## src/rtl/ternary_neuron_acc.sv

```systemverilog
// Ternary neuron accumulator: sums signed per-chunk popcount deltas and thresholds to {+1,0,-1}.
// Optional feature macro: TNN_ACC_SAT_EN (saturating accumulator with sticky out_sat flag).
module ternary_neuron_acc #(
   parameter int NUM_BEATS = 4,
   parameter int ACC_W     = 8,
   parameter int TH_HI     = 3,
   parameter int TH_LO     = -3
) (
   input  logic             clk,
   input  logic             rst,
   input  logic             in_valid,
   output logic             in_ready,
   input  logic [3:0]       in_pos,
   input  logic [3:0]       in_neg,
   output logic             out_valid,
   input  logic             out_ready,
   output logic [1:0]       out_act,
   output logic [ACC_W-1:0] out_sum,
   output logic             out_sat
);

   localparam int CW = (NUM_BEATS > 1) ? $clog2(NUM_BEATS) : 1;
   localparam logic [CW-1:0] LAST = CW'(NUM_BEATS - 1);
   localparam logic signed [ACC_W-1:0] HI = ACC_W'(TH_HI);
   localparam logic signed [ACC_W-1:0] LO = ACC_W'(TH_LO);

   if (TH_LO >= TH_HI) begin : g_th_chk
      $error("ternary_neuron_acc: TH_LO must be below TH_HI");
   end
   if (NUM_BEATS < 1) begin : g_nb_chk
      $error("ternary_neuron_acc: NUM_BEATS must be at least 1");
   end
   if (ACC_W < 5) begin : g_w_chk
      $error("ternary_neuron_acc: ACC_W must be at least 5");
   end

   typedef enum logic {S_ACC, S_OUT} state_t;

   state_t                  state;
   logic signed [ACC_W-1:0] acc;
   logic [CW-1:0]           cnt;
   logic [4:0]              delta;
   logic signed [ACC_W:0]   wide;
   logic signed [ACC_W-1:0] nxt;
   logic                    nxt_sat;

   assign delta = {1'b0, in_pos} - {1'b0, in_neg};
   // One guard bit exposes overflow of the ACC_W-bit sum
   assign wide  = {acc[ACC_W-1], acc} + {{(ACC_W-4){delta[4]}}, delta};

`ifdef TNN_ACC_SAT_EN
   logic ovf;
   logic sat_q;

   assign ovf = wide[ACC_W] ^ wide[ACC_W-1];

   always_comb begin
      nxt = wide[ACC_W-1:0];
      if (ovf)
         nxt = wide[ACC_W] ? {1'b1, {(ACC_W-1){1'b0}}}
                           : {1'b0, {(ACC_W-1){1'b1}}};
   end
   assign nxt_sat = sat_q | ovf;
`else
   assign nxt     = wide[ACC_W-1:0];
   assign nxt_sat = 1'b0;
`endif

   function automatic logic [1:0] act_of(input logic signed [ACC_W-1:0] s);
      if (s >= HI)      return 2'b01;
      else if (s <= LO) return 2'b11;
      else              return 2'b00;
   endfunction

   assign in_ready  = (state == S_ACC);
   assign out_valid = (state == S_OUT);

   always_ff @(posedge clk) begin
      if (rst) begin
         state   <= S_ACC;
         acc     <= '0;
         cnt     <= '0;
         out_act <= 2'b00;
         out_sum <= '0;
         out_sat <= 1'b0;
`ifdef TNN_ACC_SAT_EN
         sat_q   <= 1'b0;
`endif
      end else begin
         unique case (state)
            S_ACC: begin
               if (in_valid) begin
                  acc <= nxt;
`ifdef TNN_ACC_SAT_EN
                  sat_q <= nxt_sat;
`endif
                  if (cnt == LAST) begin
                     out_sum <= nxt;
                     out_act <= act_of(nxt);
                     out_sat <= nxt_sat;
                     state   <= S_OUT;
                  end else begin
                     cnt <= cnt + 1'b1;
                  end
               end
            end
            S_OUT: begin
               if (out_ready) begin
                  acc     <= '0;
                  cnt     <= '0;
                  out_sat <= 1'b0;
`ifdef TNN_ACC_SAT_EN
                  sat_q   <= 1'b0;
`endif
                  state   <= S_ACC;
               end
            end
            default: state <= S_ACC;
         endcase
      end
   end

endmodule

```

## config.mk

```make
export PLATFORM = ihp-sg13g2
export DESIGN_NAME = ternary_neuron_acc
export DESIGN_NICKNAME = d
export VERILOG_FILES = /design/src/rtl/ternary_neuron_acc.sv
export SDC_FILE = /design/constraint.sdc
export NUM_CORES = 1
export LEC_CHECK = 0
export ABC_AREA = 1
export BUFFER_PORTS_ARGS = -buffer_cell sg13g2_buf_2
export CAP_MARGIN = 0
export CORE_MARGIN = 17
export CORE_UTILIZATION = 51
export DETAILED_ROUTE_END_ITERATION = 6
export PLACE_DENSITY_LB_ADDON = 0.2
export SYNTH_ARGS = -nofsm -noshare
export SYNTH_HDL_FRONTEND = slang
export SYNTH_SLANG_ARGS = --single-unit
```

## constraint.sdc

```tcl
create_clock -name clk -period 1.6 [get_ports clk]
set_input_delay 0.32 -clock clk [delete_from_list [all_inputs] [get_ports clk]]
set_output_delay 0.32 -clock clk [all_outputs]
set_load 0.005 [all_outputs]
```

==> impl_metrics.ini, run 1 <==
[layout]
drive_above_1_share = 0.279
fin_area_um2 = 3370
final_core_util = 0.770
area_growth_pct = 41.2
finalNonFillerCells = 265
final_nets = 276
num_antenna_cells = 0

[power]
ir_worst_vdd_uv = 4740
power_density_nw_per_um2 = 425
total_power_uw = 1430
p_leak_uw = 0.0874

[critical_path]
cp-end-kind = flip-flop
reg2reg_to = acc[7]$_SDFFE_PP0P_
worstPathArrival_ps = 1760
crit_fanout = 3
setup.worst_path.class = primary input to flip-flop
startpoint_type = primary input
ff2ff_path_depth = 14
reg2reg_setup_slack_ps = 20
cp.required_ps = 1690
r2r_start = acc[1]$_SDFFE_PP0P_

[detailed_routing]
routed_wl_um = 5340
drt-vias-per-instance = 5.48
metal3WireLength_um = 1770
wl_per_cell_um = 20.1
dr.pass1.iters = 4
dr_wl_metal4_um = 565
drtAntennaViolNets = 0
drt_iter0_markers = 185
metal2Wirelength_um = 3000
drc = 0
num_vias = 1453

[floorplan]
fp.dieH_um = 102
rows = 17
dieWidth_um = 102
core_area_um2 = 4380
initial_core_util = 0.546
pin_count = 25
die_area_um2 = 10500
nWellTaps = 0

[timing]
clock_skew_ps = 12.5
slew_violations = 0
rsz0062_at_grt = true
setup_viol = 4
slew_headroom = 0.888
period_share = 1.04
fin_crit_ps = 1670
finalWorstSetupSlack_ps = -70.2
max_slew.worst_pin.slew_ps = 282
fmax_mhz = 599
drv_fanout = 0
hold_viol = 0
holdWs_ps = 272

[place]
place_area_um2 = 2980
place_congestion = 0.440
io_buffer_count = 23
post-dp-hpwl_um = 3650
placedCellCount = 251

[logic_synthesis]
yosys_warnings = 1
synth_ff_type = dfrbpq_1
synth_cell_types = 25
ys_ff_latch = 21
synth_seq_area_share = 0.431
synth.avg_cell_area_um2 = 13.7
syn_area_um2 = 2390
syn_inst = 175

[global_route]
grt.total_usage = 0.0662
overflow = 0
grt_first_pass_wirelength_um = 7810
antenna_found_initial = 0
grt_max_degree = 9
grt_pass1_vias = 1314

[clock_network]
root_buffer = buf_2
clock_latency_ps = 210
cts_hold_buffers = 0
cts_tree = done
clk_pin_slew_ps = 80
cts.path.max_buffers = 2
numCtsBuffers = 5
ctsHtreeMaxLevel = 2
cts_sinks = 21

[hold_path]
hold_start = rst
hold_class = primary input to flip-flop
holdPathStages = 2
hold_path_end = acc[2]$_SDFFE_PP0P_

[flow_run]
cap_violations = 0

[status]
outcome = finished, violations left
violations = negative setup slack
## area by class of cell
| class | instances | area (um2) |
|---|---|---|
| clock buffer | 5 | 45.4 |
| clock inverter | 3 | 16.3 |
| fill | 187 | 1010 |
| inverter | 22 | 140 |
| multi-input combinational | 127 | 1310 |
| sequential | 21 | 1030 |
| tie | 22 | 160 |
| timing repair buffer | 65 | 673 |
## power breakdown
part	switching (uW)	total [uW]	internal [uW]
registers	19.6	773	753
logic	250	465	215
clock network	128	196	68.5
## critical path, cell delays in order
cell and delay, ps:
buf_16 60, inv_8 20, nand2_2 70, a21oi_2 100
xnor2_1 160, nor2_2 60, o21ai_1 180, nand2_2 90
nand2_2 50, nand2_2 60, nand3_1 90, nand3_1 120
nand2_1 80, nand2_2 70, nand2_2 50, nand3_1 90
a21oi_1 90
## layer usage
metal   vias to the layer above  track usage  part of all wire
Metal4                        0      0.00739              0.11
Metal5                        -            0                 0
Metal2                      635        0.193              0.56
Metal3                       89       0.0808              0.33
Metal1                      729            -                 -
## cells in the mapped netlist (2+ instances only)
library cell / number / area [um2]
nand2_1: 27 / 196
nand2_2: 6 / 65.3
nand2b_1: 7 / 63.5
nor2b_1: 5 / 45.4
xor2_1: 2 / 29.0
a21oi_1: 22 / 200
nor2_1: 15 / 109
buf_1: 3 / 21.8
nor2_2: 2 / 21.8
o21ai_1: 10 / 90.7
xnor2_1: 12 / 174
nand3_1: 8 / 72.6
dfrbpq_1: 21 / 1030
inv_1: 20 / 109
nor3_1: 4 / 36.3
nor2b_2: 2 / 25.4
## how the worst max path moves through the flow
| stage | cells past startpoint | from | to | slack [ps] |
|---|---|---|---|---|
| after floorplan | 17 | in_pos[1] | out_act[0]$_SDFFE_PP0P_ | 20 |
| after global placement | 17 | in_pos[1] | out_act[0]$_SDFFE_PP0P_ | -130 |
| after detailed placement | 20 | in_pos[1] | out_act[1]$_SDFFE_PP0P_ | -260 |
| after CTS | 19 | in_pos[0] | out_act[1]$_SDFFE_PP0P_ | 3 |
| after global routing | 17 | in_pos[0] | out_act[0]$_SDFFE_PP0P_ | -210 |
| final | 17 | in_pos[0] | out_act[0]$_SDFFE_PP0P_ | -70 |
## metrics by stage
stage / worst slack, ps / setup TNS (ps)
after floorplan: 21.3 / 0
after CTS: 2.83 / 0
after detailed placement: -263 / -1430
after global placement: -131 / -520
final: -70.2 / -203
after global routing: -208 / -954
## kinds of logic (layout without fill, tap and decap cells)
family	count (synthesis)	after routing	synth area share
AOI/OAI and AO/OA	35	35	0.138
xor gates and xnor gates	14	14	0.0850
and+or+nand+nor	78	78	0.278
other	2	22	0.00607
DFF	21	21	0.431
buffers and inverters	25	95	0.0623
## state kept, by name (all words and copies together) (netlist names)
signal     count
cnt            2
out_act        2
out_sum        8
out_valid      1
acc            8
## repair_timing
action,in CTS,in global routing
setup buffers,2,5
resized for setup,8,34
pin swaps,10,24
setup endpoints to repair,4,7
## cells in the final DEF, fill, tap and decap left out
master | netlist | layout
xor2_1 | 2 | 2
nor3_2 | 1 | 3
inv_1 | 20 | 22
and3_1 | 1 | 1
buf_1 | 3 | 38
a21o_2 | 1 | 1
nand2_2 | 6 | 16
tielo | 1 | 1
inv_2 | 1 | 1
inv_8 | 0 | 1
tiehi | 1 | 21
a21oi_1 | 22 | 16
nor3_1 | 4 | 2
buf_16 | 0 | 3
a22oi_1 | 1 | 1
nor2b_2 | 2 | 3
inv_4 | 1 | 1
nand2_1 | 27 | 17
buf_2 | 0 | 26
nor2b_1 | 5 | 4
buf_8 | 0 | 3
xnor2_1 | 12 | 12
nand2b_1 | 7 | 7
nor2_2 | 2 | 9
a21oi_2 | 1 | 7
o21ai_1 | 10 | 10
nand3_1 | 8 | 8
dfrbpq_1 | 21 | 21
nor2_1 | 15 | 8
(Power assumes the default switching activity.)
==> run 2, diff against run 1 <==
ABC_AREA = default   (was 1)
CORE_UTILIZATION = 52   (was 51)
==> run 2 against run 1 <==
Effect of this change: highest routed layer unchanged; register-to-register slack worse by 160 ps; total power is 4.5% higher; cell count is 19% higher; the flow still finishes with violations (negative setup slack); critical endpoint unchanged; clock power is 22% higher; worst setup slack worse by 200 ps.
==> impl_metrics.ini, run 2 <==
[status]
outcome = finished, violations left
violations = negative setup slack

[timing]
clock_skew_ps = 3.63
rsz0062_at_grt = true
setup_viol = 9
fin_crit_ps = 1870
slew_violations = 0
finalWorstSetupSlack_ps = -272
drv_fanout = 0
slew_headroom = 0.873
max_slew.worst_pin.slew_ps = 318
hold_viol = 0
fmax_mhz = 534
setup-tns-final_ps = -1620
period_share = 1.17

[detailed_routing]
drtAntennaViolNets = 0
drc = 0
num_vias = 1708
drt_iter0_markers = 58
routed_wl_um = 5730
wl_per_cell_um = 18.2
dr.pass1.iters = 4
drt-vias-per-instance = 5.42

[critical_path]
critPathTopFamily = compound AO/OA/AOI/OAI gates
critical_path_depth = 13
crit_fanout = 4
path_buf_inv = 3
ff2ff_path_depth = 12
setup.worst_path.class = primary input to flip-flop
slowest_stage = a221oi_1
cp.required_ps = 1680
cp-end-kind = flip-flop
path_cells = buf_16 > nor2b_2 > o21ai_1 > a22oi_1 > buf_1 > a21oi_2 > o21ai_1 > buf_1 > a221oi_1 > xnor2_1 > and2_2 > and3_1 > or3_1
startpoint_type = primary input
critPathLaunch = in_neg[0]
worstPathArrival_ps = 1950
slowest_delay_ps = 210
r2r_start = acc[1]$_SDFFE_PP0P_

[clock_network]
clock_latency_ps = 190
cts_tree = done
numCtsBuffers = 5
cts_sinks = 21
root_buffer = buf_4
clk_pin_slew_ps = 40
cts.path.max_buffers = 2
ctsHtreeMaxLevel = 2
cts_hold_buffers = 0

[floorplan]
die_area_um2 = 11500
core_area_um2 = 4960
rows = 18
pin_count = 25
dieWidth_um = 107
initial_core_util = 0.563
fp.dieH_um = 107
nWellTaps = 0

[power]
total_power_uw = 1500
intPower_uw = 1120
power_density_nw_per_um2 = 391
ir_worst_vdd_uv = 3060
p_leak_uw = 0.0935
p_sw_uw = 383
combinationalPowerShare = 0.320
p_clk_frac = 0.160
p_seq_frac = 0.521
swShare = 0.255

[hold_path]
hold_start = out_sum[3]$_SDFFE_PP0P_
holdPathStages = 2
hold_class = flip-flop to flip-flop

[layout]
finalNonFillerCells = 315
seqCellArea_um2 = 1030
num_antenna_cells = 0
final_cell_mix = buf_1 (63), nor2_1 (26), buf_2 (26)
area_growth_pct = 37.3
top_regs = acc x8, out_sum x8
fill_cells = 234
mostFrequentLayoutCell = buf_1
fin_area_um2 = 3840
final_nets = 326
drive_above_1_share = 0.168
multiInputGateArea_um2 = 1670

[place]
placedCellCount = 291
io_buffer_count = 23
place_area_um2 = 3450
post-dp-hpwl_um = 4190
place_congestion = 0.471

[flow_run]
cap_violations = 0

[logic_synthesis]
synth_ff_type = dfrbpq_1
syn_inst = 203
yosys.area_share.simple = 0.298
synth_common_cells = nor2_1 (29), dfrbpq_1 (21), a21oi_1 (19), nand2_1 (19), a22oi_1 (13)
synth.area.top_cells = dfrbpq_1 (37%), nor2_1 (7.5%), a21oi_1 (6.2%)
synthMuxAreaShare = 0.0195
synthXorXnorAreaFrac = 0.0623
yosys_warnings = 1
syn_area_um2 = 2790
synth_top_area_frac = 0.368
synth_top_cell_by_area = dfrbpq_1
synth_most_common_cell = nor2_1
synth.avg_cell_area_um2 = 13.8
ys_ff_latch = 21
synth_comb_area_leader = simple AND/OR/NAND/NOR gates
synth_cell_types = 34
synth_seq_area_share = 0.368
synth-compound-area-share = 0.192

[global_route]
grt_max_degree = 9
grt.total_usage = 0.0701
grt_pass1_vias = 1665
overflow = 0
grt_first_pass_wirelength_um = 9290
antenna_found_initial = 0
## run 2: cell count changes in the layout (fill, tap and decap cells not counted), moves of 5 or more
cell      delta
a221oi_1     +5
buf_1       +25
nor2_2       -6
a22oi_1     +12
buf_4        +6
nand2_2     -14
inv_1       -10
nor2_1      +18
nand2b_1     -5
## run 2: worst paths after layout
kind	slack (ps)	endpoint
setup / recovery	-270	out_act[0]$_SDFFE_PP0P_
hold / removal	300	out_sum[3]$_SDFFE_PP0P_
setup reg to reg	-140	out_act[0]$_SDFFE_PP0P_
hold reg to reg	300	out_sum[3]$_SDFFE_PP0P_
## run 2: power groups by stage
| stage | clock network, uW | registers, uW | logic (uW) |
|---|---|---|---|
| after floorplan | 0 | 779 | 266 |
| after global placement | 0 | 787 | 398 |
| after detailed placement | 0 | 788 | 403 |
| after CTS | 244 | 780 | 456 |
| after global routing | 264 | 783 | 533 |
| final | 239 | 780 | 479 |
## run 2: cell type report
type,count,share of cell area
flip-flops and latches,21,0.268
clock buffers,5,0.0189
multi-input cells,161,0.434
repair buffers,94,0.220
tie cells,22,0.0416
inverters,9,0.0128
clock inverters,3,0.00426
## run 2: metrics by stage
| stage | utilization | hold WS (ps) | worst slack [ps] |
|---|---|---|---|
| 2_1_floorplan | - | 281 | -203 |
| 3_3_place_gp | 0.695 | 285 | -388 |
| 3_5_place_dp | 0.695 | 290 | -445 |
| 4_1_cts | 0.755 | 302 | -192 |
| 5_1_grt | 0.773 | 311 | -419 |
| 6_report | 0.773 | 298 | -272 |
## run 2: per-layer routing
| layer | GRT usage | wire length [um] | vias to the layer above |
|---|---|---|---|
| Metal3 | 0.107 | 2350 | 43 |
| Metal2 | 0.182 | 3220 | 734 |
| Metal5 | 0 | 0 | - |
| Metal4 | 0 | 158 | 0 |
| Metal1 | - | - | 931 |
## run 2: worst reg2reg max path, stage delays in order (launching register included)
cell and delay, ps:
dfrbpq_1 200, nor2_1 70, or3_1 100, nand4_1 130, buf_4 130, a21oi_2 80, o21ai_1 90, buf_1 90
a221oi_1 220, xnor2_1 160, and2_2 150, and3_1 120, or3_1 80
## run 2: timing repair
item	CTS	global route
pin swaps	19	21
setup buffers	19	6
resized for setup	9	15
endpoints found under the setup margin	8	12
## run 2: cells by family after synthesis
| kind of cell | count (synthesis) |
|---|---|
| buffers and inverters | 19 |
| muxes | 3 |
| DFF | 21 |
| and+or+nand+nor | 94 |
| xor gates and xnor gates | 12 |
| other | 2 |
| AOI/OAI and AO/OA | 52 |
==> run 3, diff against run 2 <==
CELL_PAD_IN_SITES_DETAIL_PLACEMENT = 0   (was default)
CELL_PAD_IN_SITES_GLOBAL_PLACEMENT = 1   (was default)
CORE_UTILIZATION = 40   (was 52)
RECOVER_POWER = 100   (was default)
clock period = 1.7 ns   (was 1.6 ns; I/O delays follow)
==> run 3 against run 2 <==
Effect of this change: the run still ends with negative setup slack unresolved; register-to-register slack better by 190 ps; critical path depth stayed put; cell count is 2.5% lower; final area is 5.2% lower; routed wire length is 7.6% lower; non-clock buffer count is 8 lower; worst hold slack worse by 8.0 ps; die area is 20% higher; via count is 3.8% lower; clock skew is 1.1 ps lower; first-iteration DRC count is 17% higher; count of clock-buffer cells in the layout stayed put.
==> impl_metrics.ini, run 3 (synthesis gave the netlist of run 2 again) <==
[timing]
fmax_mhz = 553
period_share = 1.06
hold_viol = 0
slew_headroom = 0.878
fin_crit_ps = 1810
drv_fanout = 0
holdWs_ps = 290
finalWorstSetupSlack_ps = -108
rsz0062_at_grt = true
max_slew.worst_pin.slew_ps = 306
setup_viol = 3
setup-tns-final_ps = -247
slew_violations = 0
clock_skew_ps = 2.50

[global_route]
antenna_found_initial = 0
grt.total_usage = 0.0558
grt_first_pass_wirelength_um = 9160
grt_max_degree = 9
overflow = 0
grt_pass1_vias = 1696

[floorplan]
die_area_um2 = 13800
initial_core_util = 0.424
rows = 21
fp.dieH_um = 118
dieWidth_um = 118
core_area_um2 = 6590
pin_count = 25
nWellTaps = 0

[clock_network]
clk_pin_slew_ps = 40
clock_latency_ps = 190
ctsHtreeMaxLevel = 2
cts.path.max_buffers = 2
root_buffer = buf_4
cts_sinks = 21
cts_tree = done
numCtsBuffers = 5

[layout]
top_regs = acc x8, out_sum x8
num_antenna_cells = 0
drive_above_1_share = 0.0847
final_cell_mix = buf_1 (71), nor2_1 (28), dfrbpq_1 (21), tiehi (21), a21oi_1 (19)
final_nets = 318
mostFrequentLayoutCell = buf_1
area_growth_pct = 30.3

[critical_path]
worstPathArrival_ps = 1880
startpoint_type = primary input
cp-end-kind = flip-flop
crit_fanout = 5
cp.required_ps = 1780
setup.worst_path.class = primary input to flip-flop
path_buf_inv = 3
path_cells = buf_16 > nor2b_2 > buf_1 > a21oi_1 > a22oi_1 > buf_1 > a21o_1 > nand4_1 > a22oi_1 > and4_1 > nand4_1 > and3_1 > or3_1
critPathTopFamily = simple AND/OR/NAND/NOR gates
slowest_stage = and4_1
slowest_delay_ps = 180

[detailed_routing]
routed_wl_um = 5290
wl_per_cell_um = 17.2
num_vias = 1643
dr.pass1.iters = 4
drtAntennaViolNets = 0
drt-vias-per-instance = 5.35
drt_iter0_markers = 68
drc = 0

[hold_path]
hold_class = primary input to flip-flop

[power]
power_density_nw_per_um2 = 375
ir_worst_vdd_uv = 3140
p_leak_uw = 0.196

[place]
io_buffer_count = 23
post-dp-hpwl_um = 4290
dp_slack_ps = -392
place_congestion = 0.483

[flow_run]
cap_violations = 0

[status]
violations = negative setup slack
outcome = finished, violations left
run 3: cell count changes in the layout (fill, tap and decap cells not counted), moves of 2 or more:
| cell | previous run | this run |
|---|---|---|
| a21oi_1 | 16 | 19 |
| a21oi_2 | 3 | 0 |
| and2_1 | 3 | 5 |
| and2_2 | 2 | 0 |
| buf_1 | 63 | 71 |
| buf_2 | 26 | 12 |
| nor2_1 | 26 | 28 |
| nor2_2 | 3 | 1 |
| nor4_1 | 1 | 3 |
| nor4_2 | 2 | 0 |
run 3: per-layer routing:
layer   GRT usage  routed length [um]  up-vias
Metal1          -                   -      914
Metal2      0.135                2790      705
Metal3     0.0921                2410       24
Metal5          0                   0        -
Metal4    0.00137                  84        0
run 3: final timing paths:
kind	depth (start not counted)	slack, ps	endpoint	startpoint
worst max-delay path	13	-110	out_act[0]$_SDFFE_PP0P_	in_neg[0]
worst min-delay path	2	290	out_valid$_SDFF_PP0_	rst
worst max register to register	11	50	out_act[0]$_SDFFE_PP0P_	acc[1]$_SDFFE_PP0P_
worst min register to register	2	300	out_sum[5]$_SDFFE_PP0P_	out_sum[5]$_SDFFE_PP0P_
run 3: final cells by class:
class | count | area [um2]
tie | 22 | 160
clock buffer | 5 | 72.6
sequential | 21 | 1030
multi-input combinational | 161 | 1610
fill | 414 | 2950
timing repair buffer | 86 | 708
clock inverter | 3 | 16.3
inverter | 9 | 49.0
run 3: where the power goes:
| group | internal [uW] | switching [uW] |
|---|---|---|
| registers | 712 | 23.5 |
| clock network | 114 | 113 |
| logic | 198 | 206 |
run 3: repair_timing:
action,CTS,global route
setup buffers,7,4
resized for setup,2,4
pin swaps,13,12
endpoints found under the hold margin,0,0
setup endpoints to repair,3,13
hold buffers,0,0
run 3: through the flow:
stage                     power [uW]  utilization  std cells  cell area, um2
final                           1370        0.552        307            3640
after global placement          1120        0.524        289            3450
after CTS                       1370        0.551        304            3630
after detailed placement        1120        0.524        289            3450
after global routing            1450        0.552        307            3640
after floorplan                  984            -        223            2940
